### src/rtl/cordic_pkg.sv
// Shared types, sizes and constants for the iterative CORDIC engine.
// Imported by cordic_iter and its angle table.
package cordic_pkg;

    localparam int DW            = 17;
    localparam int GUARD         = 2;
    localparam int IW            = DW + GUARD;
    localparam int IDX_W         = 5;
    localparam int CORDIC_N_ITER = 16;
    localparam int HYP_REPEAT_0  = 4;
    localparam int HYP_REPEAT_1  = 13;

    typedef enum logic {
        ROTATION,
        VECTORING
    } mode_t;

    typedef enum logic [1:0] {
        CIRCULAR,
        LINEAR,
        HYPERBOLIC
    } coord_t;

    typedef enum logic [1:0] {
        IDLE,
        RUN,
        DONE
    } state_t;

    // Pre-scale that cancels the rotation gain, with 1.0 == 0x4000
    function automatic logic [DW-1:0] cordic_gain_inv(input coord_t c);
        logic [DW-1:0] g;
        case (c)
            CIRCULAR:   g = 17'h026DD;
            HYPERBOLIC: g = 17'h04D48;
            default:    g = 17'h04000;
        endcase
        return g;
    endfunction

endpackage

### src/rtl/cordic_angle_rom.sv
// Micro-rotation angle e(i) for each coordinate system.
// Values already carry the internal guard bits.
module cordic_angle_rom
    import cordic_pkg::*;
(
    input  coord_t           i_coord,
    input  logic [IDX_W-1:0] i_idx,
    output logic [IW-1:0]    o_e
);

    localparam logic [IW-1:0] LIN_ONE = 19'h08000;

    logic [IW-1:0] w_atan;
    logic [IW-1:0] w_atanh;
    logic [IW-1:0] w_lin;

    // atan(2^-i), 2*pi == 2^19 internally
    always_comb begin
        w_atan = '0;
        case (i_idx)
            5'd0:    w_atan = 19'd65536;
            5'd1:    w_atan = 19'd38688;
            5'd2:    w_atan = 19'd20442;
            5'd3:    w_atan = 19'd10377;
            5'd4:    w_atan = 19'd5208;
            5'd5:    w_atan = 19'd2607;
            5'd6:    w_atan = 19'd1304;
            5'd7:    w_atan = 19'd652;
            5'd8:    w_atan = 19'd326;
            5'd9:    w_atan = 19'd163;
            5'd10:   w_atan = 19'd81;
            5'd11:   w_atan = 19'd41;
            5'd12:   w_atan = 19'd20;
            5'd13:   w_atan = 19'd10;
            5'd14:   w_atan = 19'd5;
            5'd15:   w_atan = 19'd3;
            5'd16:   w_atan = 19'd1;
            5'd17:   w_atan = 19'd1;
            default: w_atan = '0;
        endcase
    end

    // atanh(2^-i), 1.0 == 0x8000 internally
    always_comb begin
        w_atanh = '0;
        case (i_idx)
            5'd1:    w_atanh = 19'd18000;
            5'd2:    w_atanh = 19'd8369;
            5'd3:    w_atanh = 19'd4118;
            5'd4:    w_atanh = 19'd2051;
            5'd5:    w_atanh = 19'd1024;
            5'd6:    w_atanh = 19'd512;
            5'd7:    w_atanh = 19'd256;
            5'd8:    w_atanh = 19'd128;
            5'd9:    w_atanh = 19'd64;
            5'd10:   w_atanh = 19'd32;
            5'd11:   w_atanh = 19'd16;
            5'd12:   w_atanh = 19'd8;
            5'd13:   w_atanh = 19'd4;
            5'd14:   w_atanh = 19'd2;
            5'd15:   w_atanh = 19'd1;
            default: w_atanh = '0;
        endcase
    end

    assign w_lin = LIN_ONE >> i_idx;

    always_comb begin
        o_e = w_lin;
        case (i_coord)
            CIRCULAR:   o_e = w_atan;
            HYPERBOLIC: o_e = w_atanh;
            default:    o_e = w_lin;
        endcase
    end

endmodule

### src/rtl/cordic_iter.sv
// Iterative CORDIC engine: one micro-rotation per clock, one op in flight,
// valid/ready on both sides with the FP sideband carried alongside.
module cordic_iter
    import cordic_pkg::*;
#(
    parameter int N_ITER = CORDIC_N_ITER
)
(
    input  logic          clk,
    input  logic          rst_n,
    input  logic          in_valid,
    output logic          in_ready,
    input  mode_t         in_mode,
    input  coord_t        in_coord,
    input  logic [DW-1:0] in_x,
    input  logic [DW-1:0] in_y,
    input  logic [DW-1:0] in_z,
    input  logic          in_sign,
    input  logic [6:0]    in_exp,
    input  logic          in_ovr,
    input  logic [17:0]   in_ovr_val,
    output logic          out_valid,
    input  logic          out_ready,
    output logic [DW-1:0] out_x,
    output logic [DW-1:0] out_y,
    output logic [DW-1:0] out_z,
    output logic          out_sign,
    output logic [6:0]    out_exp,
    output logic          out_ovr,
    output logic [17:0]   out_ovr_val
);

    state_t r_state;
    state_t w_state_nx;
    logic   r_live;
    mode_t  r_mode;
    coord_t r_coord;

    logic signed [IW-1:0] r_x;
    logic signed [IW-1:0] r_y;
    logic signed [IW-1:0] r_z;
    logic signed [IW-1:0] w_xs;
    logic signed [IW-1:0] w_ys;
    logic signed [IW-1:0] w_xn;
    logic signed [IW-1:0] w_yn;
    logic signed [IW-1:0] w_zn;
    logic [IW-1:0]        w_e;

    logic [IDX_W-1:0] r_i;
    logic [IDX_W-1:0] r_cnt;
    logic [IDX_W-1:0] w_total;
    logic             r_rep;
    logic             w_acc;
    logic             w_d;
    logic             w_last;
    logic             w_hold;

    logic        r_sign;
    logic [6:0]  r_exp;
    logic        r_ovr;
    logic [17:0] r_ovr_val;

    // r_live keeps in_ready low until the first edge out of reset
    assign in_ready = r_live & ((r_state == IDLE) |
                      ((r_state == DONE) & out_ready));
    assign w_acc    = in_valid & in_ready;

    assign w_total = (r_coord == HYPERBOLIC) ?
                     IDX_W'(N_ITER + 2) : IDX_W'(N_ITER);
    assign w_last  = (r_cnt == w_total - IDX_W'(1));
    assign w_hold  = (r_coord == HYPERBOLIC) & ~r_rep &
                     ((r_i == IDX_W'(HYP_REPEAT_0)) |
                      (r_i == IDX_W'(HYP_REPEAT_1)));

    cordic_angle_rom u_rom (
        .i_coord (r_coord),
        .i_idx   (r_i),
        .o_e     (w_e)
    );

    assign w_d  = (r_mode == ROTATION) ? ~r_z[IW-1] : r_y[IW-1];
    assign w_xs = r_x >>> r_i;
    assign w_ys = r_y >>> r_i;
    assign w_yn = w_d ? r_y + w_xs : r_y - w_xs;
    assign w_zn = w_d ? r_z - $signed(w_e) : r_z + $signed(w_e);

    always_comb begin
        w_xn = r_x;
        unique case (1'b1)
            r_coord == CIRCULAR:   w_xn = w_d ? r_x - w_ys : r_x + w_ys;
            r_coord == HYPERBOLIC: w_xn = w_d ? r_x + w_ys : r_x - w_ys;
            default:               w_xn = r_x;
        endcase
    end

    always_comb begin
        w_state_nx = r_state;
        case (r_state)
            IDLE: if (w_acc) w_state_nx = in_ovr ? DONE : RUN;
            RUN:  if (w_last) w_state_nx = DONE;
            DONE: if (out_ready)
                      w_state_nx = !w_acc ? IDLE : (in_ovr ? DONE : RUN);
            default: w_state_nx = IDLE;
        endcase
    end

    always_ff @(posedge clk or negedge rst_n) begin
        if (!rst_n) begin
            r_state <= IDLE;
            r_live  <= 1'b0;
        end else begin
            r_state <= w_state_nx;
            r_live  <= 1'b1;
        end
    end

    always_ff @(posedge clk or negedge rst_n) begin
        if (!rst_n) begin
            r_mode    <= ROTATION;
            r_coord   <= CIRCULAR;
            r_x       <= '0;
            r_y       <= '0;
            r_z       <= '0;
            r_i       <= '0;
            r_cnt     <= '0;
            r_rep     <= 1'b0;
            r_sign    <= 1'b0;
            r_exp     <= '0;
            r_ovr     <= 1'b0;
            r_ovr_val <= '0;
        end else if (w_acc) begin
            r_mode    <= in_mode;
            r_coord   <= in_coord;
            r_x       <= in_ovr ? '0 : {in_x, {GUARD{1'b0}}};
            r_y       <= in_ovr ? '0 : {in_y, {GUARD{1'b0}}};
            r_z       <= in_ovr ? '0 : {in_z, {GUARD{1'b0}}};
            r_i       <= (in_coord == HYPERBOLIC) ? IDX_W'(1) : '0;
            r_cnt     <= '0;
            r_rep     <= 1'b0;
            r_sign    <= in_sign;
            r_exp     <= in_exp;
            r_ovr     <= in_ovr;
            r_ovr_val <= in_ovr_val;
        end else if (r_state == RUN) begin
            r_x   <= w_xn;
            r_y   <= w_yn;
            r_z   <= w_zn;
            r_cnt <= r_cnt + IDX_W'(1);
            if (w_hold) begin
                r_rep <= 1'b1;
            end else begin
                r_rep <= 1'b0;
                r_i   <= r_i + IDX_W'(1);
            end
        end
    end

    assign out_valid   = (r_state == DONE);
    assign out_x       = r_x[IW-1:GUARD];
    assign out_y       = r_y[IW-1:GUARD];
    assign out_z       = r_z[IW-1:GUARD];
    assign out_sign    = r_sign;
    assign out_exp     = r_exp;
    assign out_ovr     = r_ovr;
    assign out_ovr_val = r_ovr_val;

endmodule

### config.mk
export PLATFORM = ihp-sg13g2
export DESIGN_NAME = cordic_iter
export DESIGN_NICKNAME = d
export VERILOG_FILES = /design/src/rtl/cordic_pkg.sv /design/src/rtl/cordic_angle_rom.sv /design/src/rtl/cordic_iter.sv
export SDC_FILE = /design/constraint.sdc
export NUM_CORES = 1
export LEC_CHECK = 0
export ABC_AREA = 0
export BUFFER_PORTS_ARGS = -buffer_cell sg13g2_buf_2
export CAP_MARGIN = 10
export CORE_UTILIZATION = 40
export CTS_BUF_LIST = sg13g2_buf_4 sg13g2_buf_8
export CTS_CLUSTER_SIZE = 4
export DETAILED_ROUTE_END_ITERATION = 7
export PLACE_DENSITY = 0.57
export SLEW_MARGIN = 20
export SYNTH_ARGS = -nofsm -noshare
export SYNTH_HDL_FRONTEND = slang
export SYNTH_SLANG_ARGS = --single-unit
### constraint.sdc
create_clock -name clk -period 3.4 [get_ports clk]
set_clock_uncertainty 0.1 [all_clocks]
set_input_delay 0.17 -clock clk [delete_from_list [all_inputs] [get_ports clk]]
set_output_delay 0.17 -clock clk [all_outputs]
set_load 0.05 [all_outputs]
Word level (Yosys, flattened, before mapping) --
Memory sizes are Yosys's and may differ from the RTL's. Cells that the tools add are included. W data, S select, Z words.
Storage, ports and cells: register bits 101, latch bits 0, RAM bits 0, ROM bits 784, output and inout bits 80, logic and storage cells 88, memories kept 2
Memory list:
- (name not given) | words 32, width 17, rd ports 1, clocked after memory_dff 0, wr ports 0, line cordic_angle_rom.sv:20 | case (i_idx)
- (name not given) | words 16, width 15, rd ports 1, clocked after memory_dff 0, wr ports 0, line cordic_angle_rom.sv:46 | case (i_idx)
Cells by class: add/subtract/negate cells 9, $mul 0, div/mod/pow operators 0, $lt $le $gt $ge 0, equal/unequal tests 11, shifts and indexed selects 3, mux-type cells 33, bitwise operators 9, reduce and logical (&&, ||, !) cells 7
Operators by type and width (number):
- $mux W19 | 14
- $pmux W19 S2 | 2
- $add A19 B19 Y19 | 3
- $sub A19 B19 Y19 | 3
- $sshr A19 B5 Y19 | 2
- $mux W5 | 5
- $shr A16 B5 Y19 const A | 1
- $mux W2 | 6
- $add A5 B1 Y5 const B | 2
- $eq A2 B2 Y1 const B | 3
- $ne A2 B2 Y1 const B | 3
- $pmux W2 S3 | 1
- $and A1 B1 Y1 | 5
- $eq A5 B3 Y1 const B | 1
- $eq A5 B4 Y1 const B | 1
- $eq A5 B5 Y1 | 1
- $mux W1 | 5
- $sub A5 B1 Y5 const B | 1
- $logic_not A2 Y1 | 2
- $reduce_and A2 Y1 | 2
- $reduce_and A3 Y1 | 1
- $reduce_bool A3 Y1 | 1
- $eq A2 B1 Y1 const B | 1
- $ne A2 B1 Y1 const B | 1
- other kinds (3) | 5

Longest topological paths before layout --
Gate-level depths: netlist (run 1).
depth in word-level cells 8, mapped depth 30, gate-level depth less buffers 19

Modules after synthesis --
From an unflattened synthesis (run 1), not the netlist that was laid out.
Unflattened totals: cells, all modules 1768, area total of the unflattened synthesis 22540.5 um^2
Modules (own cells, without submodules):
- cordic_iter | instances 1, cells each 1647, area an instance 21323.4 um^2, seq. area each 4947.9 um^2
- cordic_angle_rom | instances 1, cells each 121, area an instance 1217.1 um^2, seq. area each 0.0 um^2

Worst setup path after synthesis (run 1) --
Ideal clock, no wire load.
path type reg2reg, from reg r_i[1], to reg r_y[16], library setup time 0.123 ns, arrival time 3.127 ns, required time 3.177 ns, path slack 0.050 ns, stages on the path, launching flop included 26, path buffers 6, clock period less this slack 3.350 ns, path through dfrbpq_1 > buf_8 > buf_16 > mux4_1 > mux4_1 > mux2_1 > buf_4 > nor4_2 > buf_4 > nand3_1 > nor3_2 > mux2_1 > nor4_1 > nand3_1 > nand4_1 > buf_4 > a221oi_1 > buf_4 > and2_1 > a221oi_1 > a221oi_1 > nor4_2 > mux2_1 > nand4_1 > xnor2_1 > a21oi_2
Between the ends: word-level cells in the longest chain between the ends 5, elaborated cells on any way between the ends 6, those cells by class add/sub (2); shift (1); mux (3)
RTL lines:
- start, declared | line cordic_iter.sv:49 | logic [IDX_W-1:0] r_i;
- start signal, assigned | line cordic_iter.sv:137 | r_i <= (in_coord == HYPERBOLIC) ? IDX_W'(1) : '0;
- start signal, assigned | line cordic_iter.sv:153 | r_i <= r_i + IDX_W'(1);
- $sshr A19 B5 Y19 (*) | line cordic_iter.sv:82 | assign w_xs = r_x >>> r_i;
- $sub A19 B19 Y19 or $add A19 B19 Y19 (tied branches) | line cordic_iter.sv:84 | assign w_yn = w_d ? r_y + w_xs : r_y - w_xs;
- $mux W19 (*) | line cordic_iter.sv:84
- $mux W19 (*) | line cordic_iter.sv:144 | end else if (r_state == RUN) begin
- $mux W19 (*) | line cordic_iter.sv:131 | end else if (w_acc) begin
- end signal, assigned | line cordic_iter.sv:135 | r_y <= in_ovr ? '0 : {in_y, {GUARD{1'b0}}};
- end signal, assigned | line cordic_iter.sv:146 | r_y <= w_yn;
- end, declared | line cordic_iter.sv:40 | logic signed [IW-1:0] r_y;
Every way passes the cells marked *; elsewhere a longest branch is shown, timed or not. The select of a mux whose other input is x is not followed. A chain may end at the register's enable or synchronous reset.

Worst setup path in the final report (run 1) --
Ends and elaborated chain as after synthesis.

==> results of run 1 <==
[layout make-up]
cell class / count / area share, %
clock inverter: 11 / 0.211
timing repair buffer: 827 / 26.3
multi-input combinational: 1319 / 53.2
inverter: 70 / 1.36
clock buffer: 17 / 1.41
sequential: 101 / 17.5
tie: 1 / 0.0256
[sequential cells by signal, summed over array words and instances, names as in the netlist]
register and cells:
r_coord 2, r_x 19, r_mode 1, out_exp 7, r_rep 1, r_y 19
r_z 19, out_ovr 1, out_ovr_val 18, r_live 1, r_i 5, r_state 2
out_sign 1, r_cnt 5
[through the flow]
step,instance area [µm²],std cells,setup TNS [ns]
after global routing,28400,2346,-5.17
after CTS,28000,2340,-0.495
after global placement,25400,2149,-2.36
after floorplan,22800,1768,0
final,28400,2346,-1.46
after detailed placement,25400,2149,-3.84
[worst min-delay path: cells and delay by family]
kind | cells | cell delay (ns)
compound gates | 2 | 0.11
buf+inv | 1 | 0.06
[Yosys cell counts (3+ instances only)]
master and count:
and2_1 49, and4_1 9, nand4_1 28, and3_1 8, or4_1 3, mux2_2 10, nor4_2 3, buf_4 18
nand2_1 133, nor4_1 22, a21o_1 29, nand2_2 3, buf_1 170, buf_8 12, xnor2_1 82, o21ai_1 139
mux2_1 97, a21oi_1 156, nand2b_1 27, nand3b_1 17, inv_1 68, a221oi_1 45, nand3_1 54, or3_1 14
xor2_1 27, dfrbpq_1 101, nor2_1 176, buf_2 71, nor3_1 58, nor2b_1 21, buf_16 6, nor3_2 8
a22oi_1 43, mux4_1 32, or2_1 20
[cell families after synthesis]
logic type | synth area share, %
AO/OA/AOI/OAI | 18.5
XOR/XNOR | 6.94
buffers and inverters | 13.5
flip-flops | 21.7
multiplexers | 13.9
other | 0.0318
AND/OR/NAND/NOR | 25.4
[per-layer routing]
layer,share of wire (%),vias up
Metal5,0.054,-
Metal1,-,7335
Metal4,5.9,8
Metal3,44,527
Metal2,50,6724
[what timing repair did]
| item | 4_1_cts | 5_1_grt |
|---|---|---|
| gates resized for setup | 68 | 50 |
| setup buffers | 109 | 42 |
| gates cloned | 0 | 0 |
| hold buffers | 56 | 1 |
| hold endpoints to repair | 56 | 1 |
| setup endpoints to repair | 19 | 30 |
| pin swaps | 74 | 76 |
[how the worst min path moves through the flow]
stage            endpoint  slack [ns]  cells after the start
2_1_floorplan  out_exp[0]        0.17                      0
3_3_place_gp      out_ovr        0.18                      2
3_5_place_dp      out_ovr        0.18                      2
4_1_cts           r_x[14]     0.00003                      3
5_1_grt            r_y[5]       0.006                      3
6_report          r_y[13]        0.03                      3
==> run summary, run 1 <==
Clk Latency, worst-skew pair - 0.25 ns
H-tree depth - 4
Top Usage Layer GRT - Metal2
Share of cells above drive strength 1 - 15.6%
Root cell of the clock tree - buf_8
DRT iter0 DRCs - 1033
DRC - 0
Floorplan row count - 62
Final Hold Viols - 0
Warnings from Yosys - 1
Worst path bufs/invs - 7
Starting Density - 40.9%
Hold_ws - 0.0285 ns
Clock buffer depth - 2
Routed wl Metal4 - 3830 µm
RSZ-0062 raised after global routing - true
Max-cap violations - 0
Final design utilization - 50.8%
Worst hold path type - primary input to register
Slew Limit Fails - 0
Metal3 GRT Util - 17.6%
Drt wl/cell - 27.7 µm
Largest net degree at the start of global routing - 17
Area occupied by multi-input gates - 15100 µm²
GR Metal4 Demand/Resource - 0.720%
Max-Slew Margin vs Limit - 73.5%
Routed Antenna Nets - 0
Final worst slack - -0.202 ns
Vias in the first global route - 14400
RR Endpoint - r_y[16]
Most common cell after layout, fill and taps aside - buf_1
CP required - 3.42 ns
Fmax - 278 MHz
Initial antenna violation count - 0
Yosys reg bits - 101
CP delay by family, top - simple AND/OR/NAND/NOR gates
Die W - 274 µm
Diode count - 0
Syn Nets - 1853
Crit path capture - r_y[16]
Post-synthesis cell count - 1768
DP HPWL - 51000 µm
Core footprint - 55800 µm²
Fin nets - 2422
Synth area leader - dfrbpq_1
WL final - 65000 µm
CTS sink count - 101
Most frequent cells in the layout - buf_1, buf_2, nor2_1
Die height - 274 µm
Worst Setup SP - r_i[1]
GP Congestion - 0.572
CTS tree - done
Minimum clock period - 3.60 ns
Max stage delay cell, worst path - mux4_1
Area contributors post-synth - dfrbpq_1, mux2_1, a21oi_1
First-pass GRT wire length - 99000 µm
Setup WS pre-CTS - -0.357 ns
FILL cells - 3388
Die area - 74900 µm²
Critical Path AT - 3.62 ns
Worst Hold Launch - in_y[11]
IO Pins - 165
TritonCTS Buffers - 17
CP max stage delay - 0.25 ns
Layout area overhead - 24.4%
Failing checks - max-fanout violations, negative setup slack
Reg area - 4960 µm²
Final period utilization - 106%
Worst-path clk slew - 0.04 ns
Vias per Instance - 6.22
Worst R2R Start - r_i[1]
Share of the synthesized area in the top cell type - 21.7%
Status - finished, violations left
CP Class - register to register
Metal2 global-route usage - 27.2%
Worst Path Max Fanout - 7
Total global routing overflow - 0
Netlist Area Pre-Place - 22800 µm²
Final setup violation count - 16
GRT Resource Usage Total - 11.1%
Synth Flop Type - dfrbpq_1
CP Launch Type - register
Via count - 14600
Count of cell types in the netlist - 42
Drt pass-1 iters - 5
Metal3 routed WL - 28500 µm
Syn Area/Cell - 12.9 µm²
Worst-margin pin slew - 0.665 ns
Post-synthesis sequential area ratio - 21.7%
TAP cells - 0
WP depth - 25
Worst Setup End Kind - register
Max-fanout violation count - 1
Input/output buffers - 164
R2R Setup Slk - -0.20 ns
R2R cell count - 25
Most used cell, CP - buf_2
WL Metal2 - 32700 µm
Power of run 1 is left out: the tool's default activity adds up to more than one toggle a clock period on the data nets, which glitch-free logic cannot reach.
==> inputs of run 2 (changes only) <==
- CTS_CLUSTER_DIAMETER: default -> 100
- SKIP_LAST_GASP: default -> 1
==> run summary, run 2 (synthesis gave the netlist of run 1 again) <==
Routed Antenna Nets - 0
Reg area - 4960 µm²
Max-Slew Margin vs Limit - 72.2%
Critical Path AT - 3.59 ns
Failing checks - max-fanout violations, negative setup slack
Input/output buffers - 164
Fmax - 279 MHz
Final design utilization - 50.8%
Final period utilization - 105%
Drt pass-1 iters - 5
Slew Limit Fails - 0
RSZ-0062 raised after global routing - true
TAP cells - 0
Share of cells above drive strength 1 - 15.6%
Vias in the first global route - 14400
Most frequent cells in the layout - buf_1, buf_2, nor2_1
CP required - 3.40 ns
Status - finished, violations left
Floorplan row count - 62
Starting Density - 40.9%
FILL cells - 3394
Final setup violation count - 17
Core footprint - 55800 µm²
Largest net degree at the start of global routing - 17
Final setup TNS - -1.57 ns
Design area - 28400 µm²
Die height - 274 µm
IO Pins - 165
Most used cell, CP - nand4_1
DRC - 0
Max-cap violations - 0
Post-DP Area - 25400 µm²
Clock buffer depth - 2
GP Congestion - 0.572
Via count - 14600
Diode count - 0
Total global routing overflow - 0
Max-fanout violation count - 1
Fin nets - 2428
DRT iter0 DRCs - 1101
CTS tree - done
H-tree depth - 4
Worst-margin pin slew - 0.696 ns
Worst path bufs/invs - 4
Root cell of the clock tree - buf_8
CP Launch Type - register
Layout area overhead - 24.4%
Biggest regs - r_x (19), r_y (19), r_z (19)
Worst-path clk slew - 0.04 ns
Drt wl/cell - 27.7 µm
Die area - 74900 µm²
CP max stage delay - 0.23 ns
Area occupied by multi-input gates - 15100 µm²
Most common cell after layout, fill and taps aside - buf_1
Die W - 274 µm
First-pass GRT wire length - 99000 µm
GRT Resource Usage Total - 11.1%
Initial antenna violation count - 0
Worst hold path type - primary input to register
Clk Latency, worst-skew pair - 0.25 ns
Worst Setup End Kind - register
Max stage delay cell, worst path - mux4_1
CP delay by family, top - simple AND/OR/NAND/NOR gates
Minimum clock period - 3.59 ns
Vias per Instance - 6.21
Cells along the critical path - buf_8 -> buf_16 -> buf_16 -> mux2_2 -> mux4_1 -> mux4_1 -> nand3b_1 -> nand4_1 -> a221oi_1 -> buf_2 -> nand4_1 -> and4_2 -> a221oi_1 -> nor4_2 -> or3_1 -> o21ai_1 -> nand4_1 -> nand4_1 -> a21o_2 -> nand3b_1 -> mux2_1 -> mux2_1 -> a221oi_1
CTS sink count - 101
R2R Setup Slk - -0.19 ns
DP HPWL - 51000 µm
Final Hold Viols - 0
WL final - 65200 µm
Worst Path Max Fanout - 8
CP Class - register to register
TritonCTS Buffers - 17
Final worst slack - -0.186 ns
run 2: cell count changes in the layout (fill, tap and decap cells not counted):
| cell | before | now |
|---|---|---|
| buf_1 | 511 | 519 |
| a21oi_1 | 142 | 140 |
| a21oi_2 | 16 | 18 |
| buf_16 | 6 | 5 |
| buf_8 | 30 | 29 |
| nand2b_1 | 25 | 26 |
| nand2b_2 | 2 | 1 |
| nor2_1 | 170 | 169 |
| nor2_2 | 7 | 8 |
| nor3_1 | 46 | 45 |
| nor3_2 | 20 | 21 |
run 2: path summary, 6_finish.rpt:
| path | startpoint | end | cells after the start |
|---|---|---|---|
| min | in_y[11] | r_y[13] | 3 |
| min reg2reg | r_rep | r_rep | 2 |
| max reg2reg | r_i[1] | r_x[18] | 23 |
| max | r_i[1] | r_x[18] | 23 |
| max in group asynchronous | rst_n | r_state[1] | 5 |
| min in group asynchronous | rst_n | r_x[13] | 1 |
run 2: tightest hold or removal path, stage by stage:
cell and delay [ns]:
buf_2 0.06, a21oi_1 0.07, a21oi_1 0.04
run 2: through the flow:
step / std cells / setup WS, ns / hold slack [ns]
after global routing: 2352 / -0.397 / 0.00590
after global placement: 2149 / -0.261 / 0.176
after CTS: 2340 / -0.0995 / 0.0000342
after floorplan: 1768 / 0.0500 / 0.166
after detailed placement: 2149 / -0.357 / 0.181
final: 2352 / -0.186 / 0.0281
run 2: layout make-up:
type | instances | area share (%)
Clock buffer | 17 | 1.41
Tie cell | 1 | 0.0256
Clock inverter | 11 | 0.211
Inverter | 70 | 1.36
Timing Repair Buffer | 833 | 26.2
Multi-Input combinational cell | 1319 | 53.3
Sequential cell | 101 | 17.5
run 2: routing by layer:
layer   vias to the layer above  wire, µm  global-route usage (%)  part of all wire [%]
Metal5                        -        28                       0                 0.043
Metal4                        6      3610                   0.720                   5.5
Metal3                      537     28500                    17.5                    44
Metal2                     6731     33000                    27.2                    51
Metal1                     7341         -                       -                     -
run 2: what timing repair did:
| item | in CTS | in global routing |
|---|---|---|
| setup buffers | 109 | 45 |
| hold buffers | 56 | 1 |
| gates resized for setup | 65 | 51 |
| endpoints found under the hold margin | 56 | 1 |
| pin swaps | 71 | 73 |
| endpoints found under the setup margin | 19 | 30 |
Power of run 2 is left out for the same reason.
